[src/rtl/div_ratio_meter.sv]
// div_ratio_meter: recovers the period and high time of a ref_clk-synchronous
// pulse train (typically a registered divider output) in ref_clk cycles.
// It raises locked after LOCK_CNT consecutive repeats of the same period, and
// a sticky timeout when no rising edge arrives within 2^CNT_W-1 cycles.
module div_ratio_meter #(
  parameter int CNT_W    = 8,
  parameter int LOCK_CNT = 2
) (
  input  logic             ref_clk,
  input  logic             reset,
  input  logic             clk_in,
  input  logic             enable,
  output logic [CNT_W-1:0] period,
  output logic [CNT_W-1:0] high_time,
  output logic             meas_valid,
  output logic             locked,
  output logic             timeout
);

  typedef enum logic [1:0] {
    IDLE      = 2'd0,
    WAIT_EDGE = 2'd1,
    MEASURE   = 2'd2
  } state_t;

  localparam logic [CNT_W-1:0] CNT_MAX  = {CNT_W{1'b1}};
  localparam logic [CNT_W-1:0] CNT_ONE  = {{(CNT_W-1){1'b0}}, 1'b1};
  localparam logic [3:0]       LOCK_TGT = 4'(LOCK_CNT);

  state_t           state;
  logic             in_q;
  logic             in_d;
  logic             rise;
  logic [CNT_W-1:0] cnt;
  logic [CNT_W-1:0] hcnt;
  logic [CNT_W-1:0] hcnt_inc;
  logic [CNT_W-1:0] prev_period;
  logic [3:0]       match;
  logic [3:0]       match_next;

  assign rise = in_q & ~in_d;

  // Two-stage sample of clk_in; the pair gives a one-cycle rising-edge strobe.
  always_ff @(posedge ref_clk or posedge reset) begin
    if (reset) begin
      in_q <= 1'b0;
      in_d <= 1'b0;
    end else begin
      in_q <= clk_in;
      in_d <= in_q;
    end
  end

  // Next match count and saturating high-time increment for the current period.
  always_comb begin
    match_next = 4'd0;
    if (cnt == prev_period) begin
      match_next = (match >= LOCK_TGT) ? LOCK_TGT : match + 4'd1;
    end
    hcnt_inc = (hcnt == CNT_MAX) ? hcnt : hcnt + CNT_ONE;
  end

  // Measurement state machine: counts rise-to-rise distance, publishes results, tracks lock and timeout.
  always_ff @(posedge ref_clk or posedge reset) begin
    if (reset) begin
      state       <= IDLE;
      cnt         <= '0;
      hcnt        <= '0;
      prev_period <= '0;
      match       <= 4'd0;
      period      <= '0;
      high_time   <= '0;
      meas_valid  <= 1'b0;
      locked      <= 1'b0;
      timeout     <= 1'b0;
    end else begin
      meas_valid <= 1'b0;
      if (!enable) begin
        state       <= IDLE;
        cnt         <= '0;
        hcnt        <= '0;
        match       <= 4'd0;
        prev_period <= '0;
        locked      <= 1'b0;
        timeout     <= 1'b0;
      end else begin
        case (state)
          IDLE: begin
            state <= WAIT_EDGE;
          end
          WAIT_EDGE: begin
            if (rise) begin
              cnt   <= CNT_ONE;
              hcnt  <= CNT_ONE;
              state <= MEASURE;
            end
          end
          MEASURE: begin
            if (rise) begin
              period      <= cnt;
              high_time   <= hcnt;
              meas_valid  <= 1'b1;
              timeout     <= 1'b0;
              prev_period <= cnt;
              match       <= match_next;
              locked      <= (match_next == LOCK_TGT);
              cnt         <= CNT_ONE;
              hcnt        <= CNT_ONE;
            end else if (cnt == CNT_MAX) begin
              timeout <= 1'b1;
              locked  <= 1'b0;
              match   <= 4'd0;
              cnt     <= '0;
              hcnt    <= '0;
              state   <= WAIT_EDGE;
            end else begin
              cnt <= cnt + CNT_ONE;
              if (in_q) begin
                hcnt <= hcnt_inc;
              end
            end
          end
          default: begin
            state <= IDLE;
          end
        endcase
      end
    end
  end

endmodule

[config.mk]
export PLATFORM = ihp-sg13g2
export DESIGN_NAME = div_ratio_meter
export DESIGN_NICKNAME = d
export VERILOG_FILES = /design/src/rtl/div_ratio_meter.sv
export SDC_FILE = /design/constraint.sdc
export NUM_CORES = 1
export LEC_CHECK = 0
export BUFFER_PORTS_ARGS = -buffer_cell sg13g2_buf_2
export CAP_MARGIN = 40
export CORE_UTILIZATION = 31
export CTS_CLUSTER_SIZE = 4
export DETAILED_ROUTE_END_ITERATION = 16
export PLACE_DENSITY = 0.52
export SLEW_MARGIN = 20
export SYNTH_ARGS = -nofsm -noshare
export SYNTH_HDL_FRONTEND = slang
export SYNTH_SLANG_ARGS = --single-unit
[constraint.sdc]
create_clock -name ref_clk -period 1.7 [get_ports ref_clk]
set_clock_uncertainty 0.1 [all_clocks]
set_input_delay 0.255 -clock ref_clk [delete_from_list [all_inputs] [get_ports ref_clk]]
set_output_delay 0.255 -clock ref_clk [all_outputs]
set_load 0.01 [all_outputs]
==> run_summary.xml, run 1 <==
<?xml version="1.0" encoding="UTF-8"?>
<metrics>
  <group name="outcome">
    <metric name="status" unit="">finished clean</metric>
  </group>
  <group name="final_layout">
    <metric name="num_antenna_cells" unit="">0</metric>
    <metric name="proportion_of_layout_cells_with_a_drive_suffix_above_1" unit="%">15.3</metric>
    <metric name="syn2layout_area_growth" unit="%">9.03</metric>
    <metric name="nNetsFinal" unit="">268</metric>
  </group>
  <group name="drt">
    <metric name="metal2Wirelength" unit="µm">3250</metric>
    <metric name="drt_pass1_iterations" unit="">4</metric>
    <metric name="ant_nets" unit="">0</metric>
    <metric name="routed_via_density" unit="">6.41</metric>
    <metric name="routedWlPerCell" unit="µm">25.5</metric>
    <metric name="post-route-drc-count" unit="">0</metric>
    <metric name="num_vias" unit="">1679</metric>
    <metric name="route.metal3.wl" unit="µm">3370</metric>
    <metric name="metal4_wirelength" unit="µm">63</metric>
    <metric name="wl" unit="µm">6680</metric>
    <metric name="drt_iter0_markers" unit="">98</metric>
  </group>
  <group name="worst_hold_path">
    <metric name="worstHoldPathCells" unit="">2</metric>
    <metric name="min_path_type" unit="">in -&gt; reg</metric>
  </group>
  <group name="synthesis">
    <metric name="synth.top_cells.by_area" unit="">sg13g2_dfrbpq_1 58%, sg13g2_o21ai_1 5.6%, sg13g2_mux2_1 4.0%</metric>
    <metric name="synth.yosys.seq_area_share" unit="%">57.6</metric>
    <metric name="synth_warnings" unit="">1</metric>
    <metric name="syn_avg_cell_area" unit="µm²">18.8</metric>
    <metric name="ys.flop_type" unit="">sg13g2_dfrbpq_1</metric>
    <metric name="synthCells" unit="">217</metric>
    <metric name="synth.distinct_cells" unit="">30</metric>
    <metric name="syn_nets" unit="">221</metric>
    <metric name="netlist.top_cell.by_area" unit="">sg13g2_dfrbpq_1</metric>
    <metric name="netlist_top_cells_count" unit="">48 x sg13g2_dfrbpq_1, 25 x sg13g2_o21ai_1, 20 x sg13g2_inv_1, 14 x sg13g2_nand2_1</metric>
    <metric name="number_of_storage_elements_in_the_synthesis_netlist" unit="">48</metric>
    <metric name="yosysMostFrequentCell" unit="">sg13g2_dfrbpq_1</metric>
    <metric name="fraction_of_synthesized_cell_area_taken_by_the_top_area_cell_type" unit="%">57.6</metric>
    <metric name="post_synth_instance_area" unit="mm²">0.00408</metric>
  </group>
  <group name="pwr">
    <metric name="pwr-share-clk" unit="%">20.9</metric>
    <metric name="leakage" unit="µW">0.515</metric>
    <metric name="p_int" unit="µW">1770</metric>
    <metric name="power.combinational.fraction" unit="%">4.0</metric>
    <metric name="power.total" unit="µW">2080</metric>
    <metric name="p_per_area" unit="mW/mm²">467</metric>
    <metric name="sw_pwr" unit="µW">303</metric>
    <metric name="swShare" unit="%">14.6</metric>
    <metric name="power.ir.vdd_worst" unit="mV">3.46</metric>
    <metric name="power_frac_seq" unit="%">75.1</metric>
  </group>
  <group name="cts">
    <metric name="h-tree-depth" unit="">3</metric>
    <metric name="clk_latency" unit="ns">0.24</metric>
    <metric name="ctsRootBufferMaster" unit="">sg13g2_buf_4</metric>
    <metric name="clock_pin_slew_on_the_worst_setup_and_hold_paths" unit="ns">0.05</metric>
    <metric name="cts_num_sinks" unit="">48</metric>
    <metric name="post_cts_hold_buffer_count" unit="">1</metric>
    <metric name="tritoncts" unit="">built</metric>
    <metric name="cts_setup_buffers" unit="">0</metric>
    <metric name="maximum_number_of_buffers_from_clock_root_to_sink" unit="">2</metric>
    <metric name="numCtsBuffers" unit="">9</metric>
    <metric name="cts_resized" unit="">0</metric>
  </group>
  <group name="setup_path">
    <metric name="crit_path_end_kind" unit="">flop</metric>
    <metric name="worst-endpoint-arrival" unit="ns">1.46</metric>
    <metric name="timing.setup.critical_path_class" unit="">reg -&gt; reg</metric>
    <metric name="r2r.worst_path.cells" unit="">6</metric>
    <metric name="critical_path.max_fanout" unit="">8</metric>
    <metric name="required_time_at_the_worst_slack_endpoint" unit="ns">1.72</metric>
    <metric name="startpoint_type" unit="">flop</metric>
  </group>
  <group name="timing">
    <metric name="slew-limit-headroom" unit="%">86.4</metric>
    <metric name="pins_over_their_fanout_limit" unit="">0</metric>
    <metric name="maxClockFrequency" unit="MHz">692</metric>
    <metric name="hold_slack" unit="ns">0.0941</metric>
    <metric name="final_hold_violations" unit="">0</metric>
    <metric name="totalNegativeSetupSlack" unit="ns">0</metric>
    <metric name="finalSetupViolations" unit="">0</metric>
    <metric name="transition_at_the_pin_with_the_smallest_max_transition_slack" unit="ns">0.340</metric>
    <metric name="final_max_slew_viol_count" unit="">0</metric>
    <metric name="finalWorstPathRequiredPeriod" unit="ns">1.44</metric>
    <metric name="final_min_period_over_clock_period" unit="%">85.0</metric>
    <metric name="rsz0062_at_grt" unit="">false</metric>
  </group>
  <group name="floorplan">
    <metric name="initial_utilization" unit="%">32.6</metric>
    <metric name="design.portCount" unit="">23</metric>
    <metric name="vertical_die_dimension" unit="µm">150</metric>
    <metric name="fp.dieW" unit="µm">150</metric>
    <metric name="placeableCoreArea" unit="mm²">0.0125</metric>
    <metric name="taps" unit="">0</metric>
    <metric name="die_area" unit="mm²">0.0224</metric>
    <metric name="rows" unit="">29</metric>
  </group>
  <group name="global_route">
    <metric name="grtUsageTotal" unit="%">4.42</metric>
    <metric name="via_count_of_the_first_global_routing_pass" unit="">1737</metric>
    <metric name="grt_start_max_net_pins" unit="">9</metric>
    <metric name="globalRouteOverflowTotal" unit="">0</metric>
    <metric name="grt_pass1_wl" unit="µm">10800</metric>
    <metric name="grt_antenna_before_repair" unit="">0</metric>
  </group>
  <group name="placement">
    <metric name="place.gp.congestion" unit="">0.462</metric>
    <metric name="number_of_i_o_port_buffers" unit="">22</metric>
    <metric name="detailedPlacementHpwl" unit="µm">4990</metric>
  </group>
  <group name="run">
    <metric name="max_cap_violations" unit="">0</metric>
  </group>
</metrics>
[layout by cell type (no fill, tap or decap), types with 6 or more instances in the layout]
cell / n
sg13g2_xor2_1: 8
sg13g2_a21oi_1: 13
sg13g2_and2_1: 7
sg13g2_o21ai_1: 25
sg13g2_inv_1: 20
sg13g2_buf_1: 18
sg13g2_nand3_1: 12
sg13g2_buf_2: 27
sg13g2_a22oi_1: 13
sg13g2_mux2_1: 9
sg13g2_dfrbpq_1: 48
sg13g2_buf_4: 9
sg13g2_nand2_1: 14
sg13g2_nor2_1: 6
[sequential cells by signal, indices dropped and copies added, names as in the netlist]
name / cells
match: 2
period: 8
cnt: 8
hcnt: 8
prev_period: 8
high_time: 8
meas_valid: 1
in_d: 1
state: 2
timeout: 1
in_q: 1
[metal layers]
layer,global-route usage (%),vias to the layer above,share of wire (%)
Metal5,0,-,0
Metal4,0,0,0.94
Metal3,7.65,21,50
Metal2,10.3,773,49
Metal1,-,885,-
[worst max-delay path, cell delays in order, from the launching register on]
cell and delay [ns]:
sg13g2_dfrbpq_1 0.22, sg13g2_nor2b_1 0.29, sg13g2_nand3_1 0.16, sg13g2_a22oi_1 0.12
sg13g2_buf_1 0.17, sg13g2_and3_1 0.16, sg13g2_a21o_1 0.11
[cell families after synthesis]
group	share of synthesized area (%)
buffers and inverters	6.63
flip-flops	57.6
AO/OA/AOI/OAI	13.9
AND/OR/NAND/NOR	13.7
multiplexers	4.98
XOR/XNOR	3.20
[final timing paths]
kind	startpoint	to	slack, ns
max	in_q$_DFF_PP0_	hcnt[5]$_DFFE_PP0P_	0.26
min	enable	state[1]$_DFFE_PP0P_	0.09
max reg2reg	in_q$_DFF_PP0_	hcnt[5]$_DFFE_PP0P_	0.26
min reg2reg	in_q$_DFF_PP0_	in_d$_DFF_PP0_	0.15
max in group asynchronous	reset	period[3]$_DFFE_PP0P_	0.82
min in group asynchronous	reset	prev_period[6]$_DFFE_PP0P_	0.29
[power by group through the flow]
stage          combinational (µW)  clock (µW)  sequential, µW
2_1_floorplan                57.6           0            1580
6_report                     83.1         435            1560
3_3_place_gp                 83.0           0            1580
3_5_place_dp                 83.1           0            1580
4_1_cts                      84.9         449            1560
5_1_grt                      94.4         484            1560
[cell type report]
| cell class | count | area [µm²] |
|---|---|---|
| Fill cell | 832 | 8070 |
| Sequential cell | 48 | 2350 |
| Multi-Input combinational cell | 138 | 1460 |
| Timing Repair Buffer | 46 | 392 |
| Clock buffer | 9 | 131 |
| Inverter | 21 | 116 |
[stage by stage]
stage | utilization, % | cell area [µm²] | instances | worst slack (ns)
floorplan | - | 4080 | 217 | 0.295
global placement | 34.4 | 4300 | 252 | 0.307
detailed placement | 34.4 | 4300 | 252 | 0.292
CTS | 35.5 | 4450 | 262 | 0.266
global route | 35.5 | 4450 | 262 | 0.135
finish | 35.5 | 4450 | 262 | 0.255
Power figures use the tool's default switching activity.
==> inputs of run 2 (changes only) <==
- ABC_AREA: unset -> 1
- clock period: 1.7 -> 1.4 ns (I/O delays scaled with it)
==> run 2 against run 1 <==
  * Routed wire length shrank 1.1%
  * Total power grew 31%
  * Synthesized area shrank 2.4%
==> run_summary.xml, run 2 <==
<?xml version="1.0" encoding="UTF-8"?>
<metrics>
  <group name="timing">
    <metric name="finalWorstPathRequiredPeriod" unit="ns">1.28</metric>
    <metric name="final_max_slew_viol_count" unit="">0</metric>
    <metric name="slew-limit-headroom" unit="%">92.3</metric>
    <metric name="transition_at_the_pin_with_the_smallest_max_transition_slack" unit="ns">0.194</metric>
    <metric name="final_critical_path_setup_slack" unit="ns">0.124</metric>
    <metric name="final_min_period_over_clock_period" unit="%">91.1</metric>
    <metric name="final_hold_violations" unit="">0</metric>
    <metric name="finalSetupViolations" unit="">0</metric>
    <metric name="pins_over_their_fanout_limit" unit="">0</metric>
    <metric name="rsz0062_at_grt" unit="">true</metric>
    <metric name="maxClockFrequency" unit="MHz">784</metric>
  </group>
  <group name="drt">
    <metric name="wl" unit="µm">6610</metric>
    <metric name="drt_iter0_markers" unit="">49</metric>
    <metric name="post-route-drc-count" unit="">0</metric>
    <metric name="num_vias" unit="">1739</metric>
    <metric name="ant_nets" unit="">0</metric>
    <metric name="routed_via_density" unit="">5.66</metric>
    <metric name="drt_pass1_iterations" unit="">4</metric>
    <metric name="routedWlPerCell" unit="µm">21.5</metric>
  </group>
  <group name="pwr">
    <metric name="power.total" unit="µW">2720</metric>
    <metric name="pwr-share-clk" unit="%">19.4</metric>
    <metric name="sw_pwr" unit="µW">436</metric>
    <metric name="leakage" unit="µW">0.496</metric>
    <metric name="power_frac_seq" unit="%">72.6</metric>
    <metric name="power.combinational.fraction" unit="%">8.0</metric>
    <metric name="swShare" unit="%">16.1</metric>
    <metric name="p_int" unit="µW">2280</metric>
    <metric name="p_per_area" unit="mW/mm²">584</metric>
    <metric name="power.ir.vdd_worst" unit="mV">4.51</metric>
  </group>
  <group name="placement">
    <metric name="detailedPlacementHpwl" unit="µm">5020</metric>
    <metric name="dpl.cell_count" unit="">297</metric>
    <metric name="placement.setup.worst_slack" unit="ns">0.0569</metric>
    <metric name="number_of_i_o_port_buffers" unit="">22</metric>
    <metric name="place.gp.congestion" unit="">0.468</metric>
  </group>
  <group name="final_layout">
    <metric name="count_of_non_filler_cells_in_the_finished_layout" unit="">307</metric>
    <metric name="layout.cells.most_common" unit="">sg13g2_nand2_1</metric>
    <metric name="nNetsFinal" unit="">313</metric>
    <metric name="proportion_of_layout_cells_with_a_drive_suffix_above_1" unit="%">16.9</metric>
    <metric name="syn2layout_area_growth" unit="%">16.7</metric>
    <metric name="layout_common_cells" unit="">52 x sg13g2_nand2_1, 48 x sg13g2_dfrbpq_1, 39 x sg13g2_inv_1</metric>
    <metric name="num_antenna_cells" unit="">0</metric>
  </group>
  <group name="synthesis">
    <metric name="syn_nets" unit="">251</metric>
    <metric name="ys.flop_type" unit="">sg13g2_dfrbpq_1</metric>
    <metric name="number_of_storage_elements_in_the_synthesis_netlist" unit="">48</metric>
    <metric name="netlist.top_cell.by_area" unit="">sg13g2_dfrbpq_1</metric>
    <metric name="synth.distinct_cells" unit="">21</metric>
    <metric name="synth.yosys.seq_area_share" unit="%">59.0</metric>
    <metric name="yosysMostFrequentCell" unit="">sg13g2_nand2_1</metric>
    <metric name="netlist_top_cells_count" unit="">54 x sg13g2_nand2_1, 48 x sg13g2_dfrbpq_1, 40 x sg13g2_inv_1, 27 x sg13g2_o21ai_1, 21 x sg13g2_nor2_1</metric>
    <metric name="fraction_of_synthesized_cell_area_taken_by_the_top_area_cell_type" unit="%">59.0</metric>
    <metric name="synth_warnings" unit="">1</metric>
    <metric name="synth.top_cells.by_area" unit="">sg13g2_dfrbpq_1 59%, sg13g2_nand2_1 9.8%, sg13g2_o21ai_1 6.1%</metric>
    <metric name="synthCells" unit="">247</metric>
    <metric name="syn_avg_cell_area" unit="µm²">16.1</metric>
    <metric name="post_synth_instance_area" unit="mm²">0.00398</metric>
  </group>
  <group name="floorplan">
    <metric name="rows" unit="">29</metric>
    <metric name="fp.dieW" unit="µm">148</metric>
    <metric name="initial_utilization" unit="%">32.2</metric>
    <metric name="taps" unit="">0</metric>
    <metric name="vertical_die_dimension" unit="µm">148</metric>
    <metric name="die_area" unit="mm²">0.0220</metric>
    <metric name="design.portCount" unit="">23</metric>
    <metric name="placeableCoreArea" unit="mm²">0.0124</metric>
  </group>
  <group name="setup_path">
    <metric name="worst-endpoint-arrival" unit="ns">1.29</metric>
    <metric name="startpoint_type" unit="">flop</metric>
    <metric name="timing.setup.critical_path_class" unit="">reg -&gt; reg</metric>
    <metric name="critical_path.max_fanout" unit="">7</metric>
    <metric name="crit_path_end_kind" unit="">flop</metric>
    <metric name="required_time_at_the_worst_slack_endpoint" unit="ns">1.42</metric>
  </group>
  <group name="global_route">
    <metric name="grt_start_max_net_pins" unit="">9</metric>
    <metric name="via_count_of_the_first_global_routing_pass" unit="">1786</metric>
    <metric name="globalRouteOverflowTotal" unit="">0</metric>
    <metric name="grtUsageTotal" unit="%">4.35</metric>
    <metric name="grt_pass1_wl" unit="µm">10700</metric>
    <metric name="grt_antenna_before_repair" unit="">0</metric>
  </group>
  <group name="run">
    <metric name="max_cap_violations" unit="">0</metric>
  </group>
  <group name="cts">
    <metric name="cts_num_sinks" unit="">48</metric>
    <metric name="ctsRootBufferMaster" unit="">sg13g2_buf_4</metric>
    <metric name="h-tree-depth" unit="">3</metric>
    <metric name="clock_pin_slew_on_the_worst_setup_and_hold_paths" unit="ns">0.05</metric>
    <metric name="clk_latency" unit="ns">0.24</metric>
    <metric name="numCtsBuffers" unit="">9</metric>
    <metric name="tritoncts" unit="">built</metric>
    <metric name="maximum_number_of_buffers_from_clock_root_to_sink" unit="">2</metric>
  </group>
  <group name="outcome">
    <metric name="status" unit="">finished clean</metric>
  </group>
  <group name="worst_hold_path">
    <metric name="min_path_type" unit="">in -&gt; reg</metric>
  </group>
</metrics>
-- run 2: power groups by stage --
stage,Combinational [µW],Clock (µW),Sequential (µW)
4_1_cts,221,548,1970
5_1_grt,245,603,1980
3_5_place_dp,217,0,2000
3_3_place_gp,217,0,1990
2_1_floorplan,99.3,0,2010
6_report,217,527,1970
-- run 2: what timing repair did --
item | in CTS | in global routing
setup buffers | 0 | 1
setup endpoints to repair | 0 | 10
gates resized for setup | 0 | 6
hold buffers | 1 | 0
hold endpoints to repair | 1 | 0
-- run 2: kinds of logic (layout without fill, tap and decap cells) --
logic type | after synthesis | in the layout | synth area share, %
muxes | 5 | 5 | 2.32
and+or+nand+nor | 105 | 105 | 21.4
xor gates and xnor gates | 4 | 4 | 1.46
AOI/OAI and AO/OA | 42 | 42 | 9.79
buffers and inverters | 43 | 103 | 6.06
DFF | 48 | 48 | 59.0
-- run 2: layout make-up --
| class | instances | area [µm²] |
|---|---|---|
| Timing Repair Buffer | 54 | 528 |
| Sequential cell | 48 | 2350 |
| Fill cell | 818 | 7720 |
| Inverter | 40 | 220 |
| Multi-Input combinational cell | 156 | 1420 |
| Clock buffer | 9 | 131 |
-- run 2: metal layers --
metal | wire, µm | part of all wire, % | track usage, % | up-vias
Metal1 | - | - | - | 956
Metal2 | 3570 | 54 | 10.3 | 771
Metal3 | 2990 | 45 | 7.38 | 12
Metal4 | 51 | 0.77 | 0 | 0
Metal5 | 0 | 0 | 0 | -
-- run 2: worst paths after layout --
path | slack (ns) | end | cells after the start | from
hold / removal | 0.03 | state[0]$_DFFE_PP0P_ | 2 | enable
setup reg to reg | 0.12 | hcnt[3]$_DFFE_PP0P_ | 9 | hcnt[1]$_DFFE_PP0P_
min in group asynchronous | 0.23 | high_time[4]$_DFFE_PP0P_ | 2 | reset
setup / recovery | 0.12 | hcnt[3]$_DFFE_PP0P_ | 9 | hcnt[1]$_DFFE_PP0P_
max in group asynchronous | 0.64 | cnt[1]$_DFFE_PP0P_ | 4 | reset
hold reg to reg | 0.10 | in_d$_DFF_PP0_ | 0 | in_q$_DFF_PP0_
-- run 2: critical path: stages, from the launching register on --
cell and delay, ns:
sg13g2_dfrbpq_1 0.22, sg13g2_nand2_2 0.09, sg13g2_nor3_2 0.10, sg13g2_nand3_1 0.14, sg13g2_nor3_1 0.11, sg13g2_nand3_1 0.12, sg13g2_nand3_1 0.07, sg13g2_buf_4 0.12
sg13g2_nand2_1 0.05, sg13g2_nand2_1 0.04
-- run 2: stage by stage --
stage	util, %	area, µm²	hold slack [ns]	TNS, ns
floorplan	-	3980	0.0930	0
global placement	36.1	4470	0.0956	0
detailed placement	36.1	4470	0.0958	0
CTS	37.3	4610	0.0183	0
global route	37.6	4650	0.00482	-0.0159
finish	37.6	4650	0.0347	0
==> inputs of run 3 (changes only) <==
- GPL_TIMING_DRIVEN: unset -> 0
==> run 3 against run 2 <==
  * Worst setup slack got worse by 0.12 ns
  * Flip-flop and latch count unchanged
  * Register-to-register slack got worse by 0.12 ns
  * Clock-buffer cell count unchanged
  * Core utilization increased by 0.81 points
  * Via count increased by 5.7%
  * Critical path type unchanged
  * Clock power decreased by 1%
  * Total power about the same
  * Final area increased by 2.1%
  * Combinational power about the same
  * Global-route usage increased by 0.078 points
==> run_summary.xml, run 3 (synthesis gave the netlist of run 2 again) <==
<?xml version="1.0" encoding="UTF-8"?>
<metrics>
  <group name="setup_path">
    <metric name="worst_path_largest_cell_delay" unit="ns">0.21</metric>
    <metric name="required_time_at_the_worst_slack_endpoint" unit="ns">1.42</metric>
    <metric name="crit_path_end_kind" unit="">flop</metric>
    <metric name="worstPathCellList" unit="">nand3_1 -&gt; buf_1 -&gt; nor3_2 -&gt; nand4_1 -&gt; buf_4 -&gt; nand3_1 -&gt; nand2_2 -&gt; nor2b_2 -&gt; nand2_1 -&gt; nand2_1</metric>
    <metric name="cp_top_family" unit="">simple AND/OR/NAND/NOR gates</metric>
    <metric name="startpoint_type" unit="">flop</metric>
    <metric name="crit_path_start" unit="">cnt[0]$_DFFE_PP0P_</metric>
    <metric name="critical_path.max_fanout" unit="">7</metric>
    <metric name="crit-reg2reg-launch" unit="">cnt[0]$_DFFE_PP0P_</metric>
    <metric name="worst-endpoint-arrival" unit="ns">1.41</metric>
    <metric name="timing.critical_path.slowest_stage_cell" unit="">sg13g2_dfrbpq_2</metric>
    <metric name="timing.setup.critical_path_class" unit="">reg -&gt; reg</metric>
    <metric name="critPathBufInv" unit="">2</metric>
  </group>
  <group name="run">
    <metric name="max_cap_violations" unit="">0</metric>
  </group>
  <group name="cts">
    <metric name="clock_pin_slew_on_the_worst_setup_and_hold_paths" unit="ns">0.05</metric>
    <metric name="h-tree-depth" unit="">3</metric>
    <metric name="ctsRootBufferMaster" unit="">sg13g2_buf_4</metric>
    <metric name="tritoncts" unit="">built</metric>
    <metric name="maximum_number_of_buffers_from_clock_root_to_sink" unit="">2</metric>
    <metric name="clk_latency" unit="ns">0.23</metric>
    <metric name="cts_num_sinks" unit="">48</metric>
    <metric name="numCtsBuffers" unit="">9</metric>
  </group>
  <group name="outcome">
    <metric name="status" unit="">finished clean</metric>
  </group>
  <group name="drt">
    <metric name="route.metal3.wl" unit="µm">3180</metric>
    <metric name="num_vias" unit="">1838</metric>
    <metric name="post-route-drc-count" unit="">0</metric>
    <metric name="wl" unit="µm">6990</metric>
    <metric name="drt_pass1_iterations" unit="">4</metric>
    <metric name="metal2Wirelength" unit="µm">3700</metric>
    <metric name="routed_via_density" unit="">5.69</metric>
    <metric name="drt_iter0_markers" unit="">81</metric>
    <metric name="ant_nets" unit="">0</metric>
    <metric name="routedWlPerCell" unit="µm">21.6</metric>
    <metric name="metal4_wirelength" unit="µm">103</metric>
  </group>
  <group name="global_route">
    <metric name="grt_use_metal4" unit="%">0</metric>
    <metric name="via_count_of_the_first_global_routing_pass" unit="">1791</metric>
    <metric name="grt_util_metal2" unit="%">10.4</metric>
    <metric name="grt_start_max_net_pins" unit="">9</metric>
    <metric name="globalRoutemetal3Util" unit="%">7.62</metric>
    <metric name="grt_antenna_before_repair" unit="">0</metric>
    <metric name="grt_pass1_wl" unit="µm">10800</metric>
    <metric name="grt-busiest-layer" unit="">Metal2</metric>
    <metric name="grtUsageTotal" unit="%">4.43</metric>
    <metric name="globalRouteOverflowTotal" unit="">0</metric>
  </group>
  <group name="final_layout">
    <metric name="nNetsFinal" unit="">329</metric>
    <metric name="num_antenna_cells" unit="">0</metric>
    <metric name="syn2layout_area_growth" unit="%">19.2</metric>
    <metric name="layout_common_cells" unit="">49 x sg13g2_nand2_1, 43 x sg13g2_dfrbpq_1, 40 x sg13g2_buf_1</metric>
    <metric name="layout.cells.most_common" unit="">sg13g2_nand2_1</metric>
    <metric name="count_of_non_filler_cells_in_the_finished_layout" unit="">323</metric>
    <metric name="proportion_of_layout_cells_with_a_drive_suffix_above_1" unit="%">18.9</metric>
  </group>
  <group name="placement">
    <metric name="detailedPlacementHpwl" unit="µm">4810</metric>
    <metric name="placement.setup.worst_slack" unit="ns">-0.451</metric>
    <metric name="place.gp.congestion" unit="">0.465</metric>
    <metric name="number_of_i_o_port_buffers" unit="">22</metric>
    <metric name="dpl.cell_count" unit="">280</metric>
  </group>
  <group name="timing">
    <metric name="hold_slack" unit="ns">0.0421</metric>
    <metric name="transition_at_the_pin_with_the_smallest_max_transition_slack" unit="ns">0.405</metric>
    <metric name="final_hold_violations" unit="">0</metric>
    <metric name="final_critical_path_setup_slack" unit="ns">0.00467</metric>
    <metric name="pins_over_their_fanout_limit" unit="">0</metric>
    <metric name="finalWorstPathRequiredPeriod" unit="ns">1.40</metric>
    <metric name="final_max_slew_viol_count" unit="">0</metric>
    <metric name="finalSetupViolations" unit="">0</metric>
    <metric name="slew-limit-headroom" unit="%">83.9</metric>
    <metric name="maxClockFrequency" unit="MHz">717</metric>
    <metric name="final_min_period_over_clock_period" unit="%">99.7</metric>
    <metric name="rsz0062_at_grt" unit="">true</metric>
  </group>
  <group name="pwr">
    <metric name="p_per_area" unit="mW/mm²">572</metric>
    <metric name="power.ir.vdd_worst" unit="mV">4.53</metric>
    <metric name="power.total" unit="µW">2720</metric>
    <metric name="leakage" unit="µW">0.492</metric>
  </group>
  <group name="floorplan">
    <metric name="placeableCoreArea" unit="mm²">0.0124</metric>
    <metric name="initial_utilization" unit="%">32.2</metric>
    <metric name="fp.dieW" unit="µm">148</metric>
    <metric name="die_area" unit="mm²">0.0220</metric>
    <metric name="vertical_die_dimension" unit="µm">148</metric>
    <metric name="design.portCount" unit="">23</metric>
    <metric name="taps" unit="">0</metric>
    <metric name="rows" unit="">29</metric>
  </group>
  <group name="worst_hold_path">
    <metric name="min_path_type" unit="">in -&gt; reg</metric>
    <metric name="worst_hold_startpoint" unit="">enable</metric>
  </group>
</metrics>
==> run 3: changes by cell type in the layout (fill, tap and decap cells not counted), sizes merged <==
cell and delta:
buf +16
==> run 3: power breakdown <==
group | total, µW | switching (µW) | internal [µW]
registers | 1980 | 29.8 | 1950
clock network | 521 | 285 | 236
logic | 217 | 121 | 95.8
total | 2720 | 436 | 2280
==> run 3: metrics by stage <==
| stage | area (µm²) | TNS, ns | utilization, % |
|---|---|---|---|
| finish | 4750 | 0 | 38.4 |
| global route | 4750 | -0.854 | 38.4 |
| CTS | 4560 | 0 | 36.9 |
| detailed placement | 4260 | -9.15 | 34.5 |
| global placement | 4180 | -26.17 | 33.8 |
| floorplan | 3980 | 0 | - |
==> run 3: path summary, 6_finish.rpt <==
kind                            cells after the start                    endpoint  slack [ns]
worst max-delay path                               10         hcnt[6]$_DFFE_PP0P_       0.005
worst min-delay path                                2        state[0]$_DFFE_PP0P_        0.04
worst max register to register                     10         hcnt[6]$_DFFE_PP0P_       0.005
worst min register to register                      0              in_d$_DFF_PP0_        0.11
max in group asynchronous                           4         hcnt[3]$_DFFE_PP0P_        0.58
min in group asynchronous                           3  prev_period[7]$_DFFE_PP0P_        0.30
==> run 3: what timing repair did <==
action	CTS	global route
setup buffers	13	21
pin swaps	5	12
resized for setup	9	11
gates cloned	0	0
hold buffers	1	0
endpoints found under the setup margin	24	18
endpoints found under the hold margin	1	0
==> run 3: per-layer routing <==
layer   share of wire (%)  up-vias
Metal5                  0        -
Metal4                1.5        0
Metal3                 46       23
Metal2                 53      821
Metal1                  -      994
==> run 3: layout make-up <==
class | instances | area, µm²
fill | 802 | 7620
inverter | 40 | 221
clock buffer | 9 | 131
sequential | 48 | 2360
buffer | 3 | 23.6
timing repair buffer | 67 | 568
multi-input combinational | 156 | 1440
==> run 3: worst reg2reg max path: cells and delay by family, from the launching register on <==
kind	cells	stage delay, ns
flops	1	0.21
buf+inv	2	0.22
simple gates	8	0.76
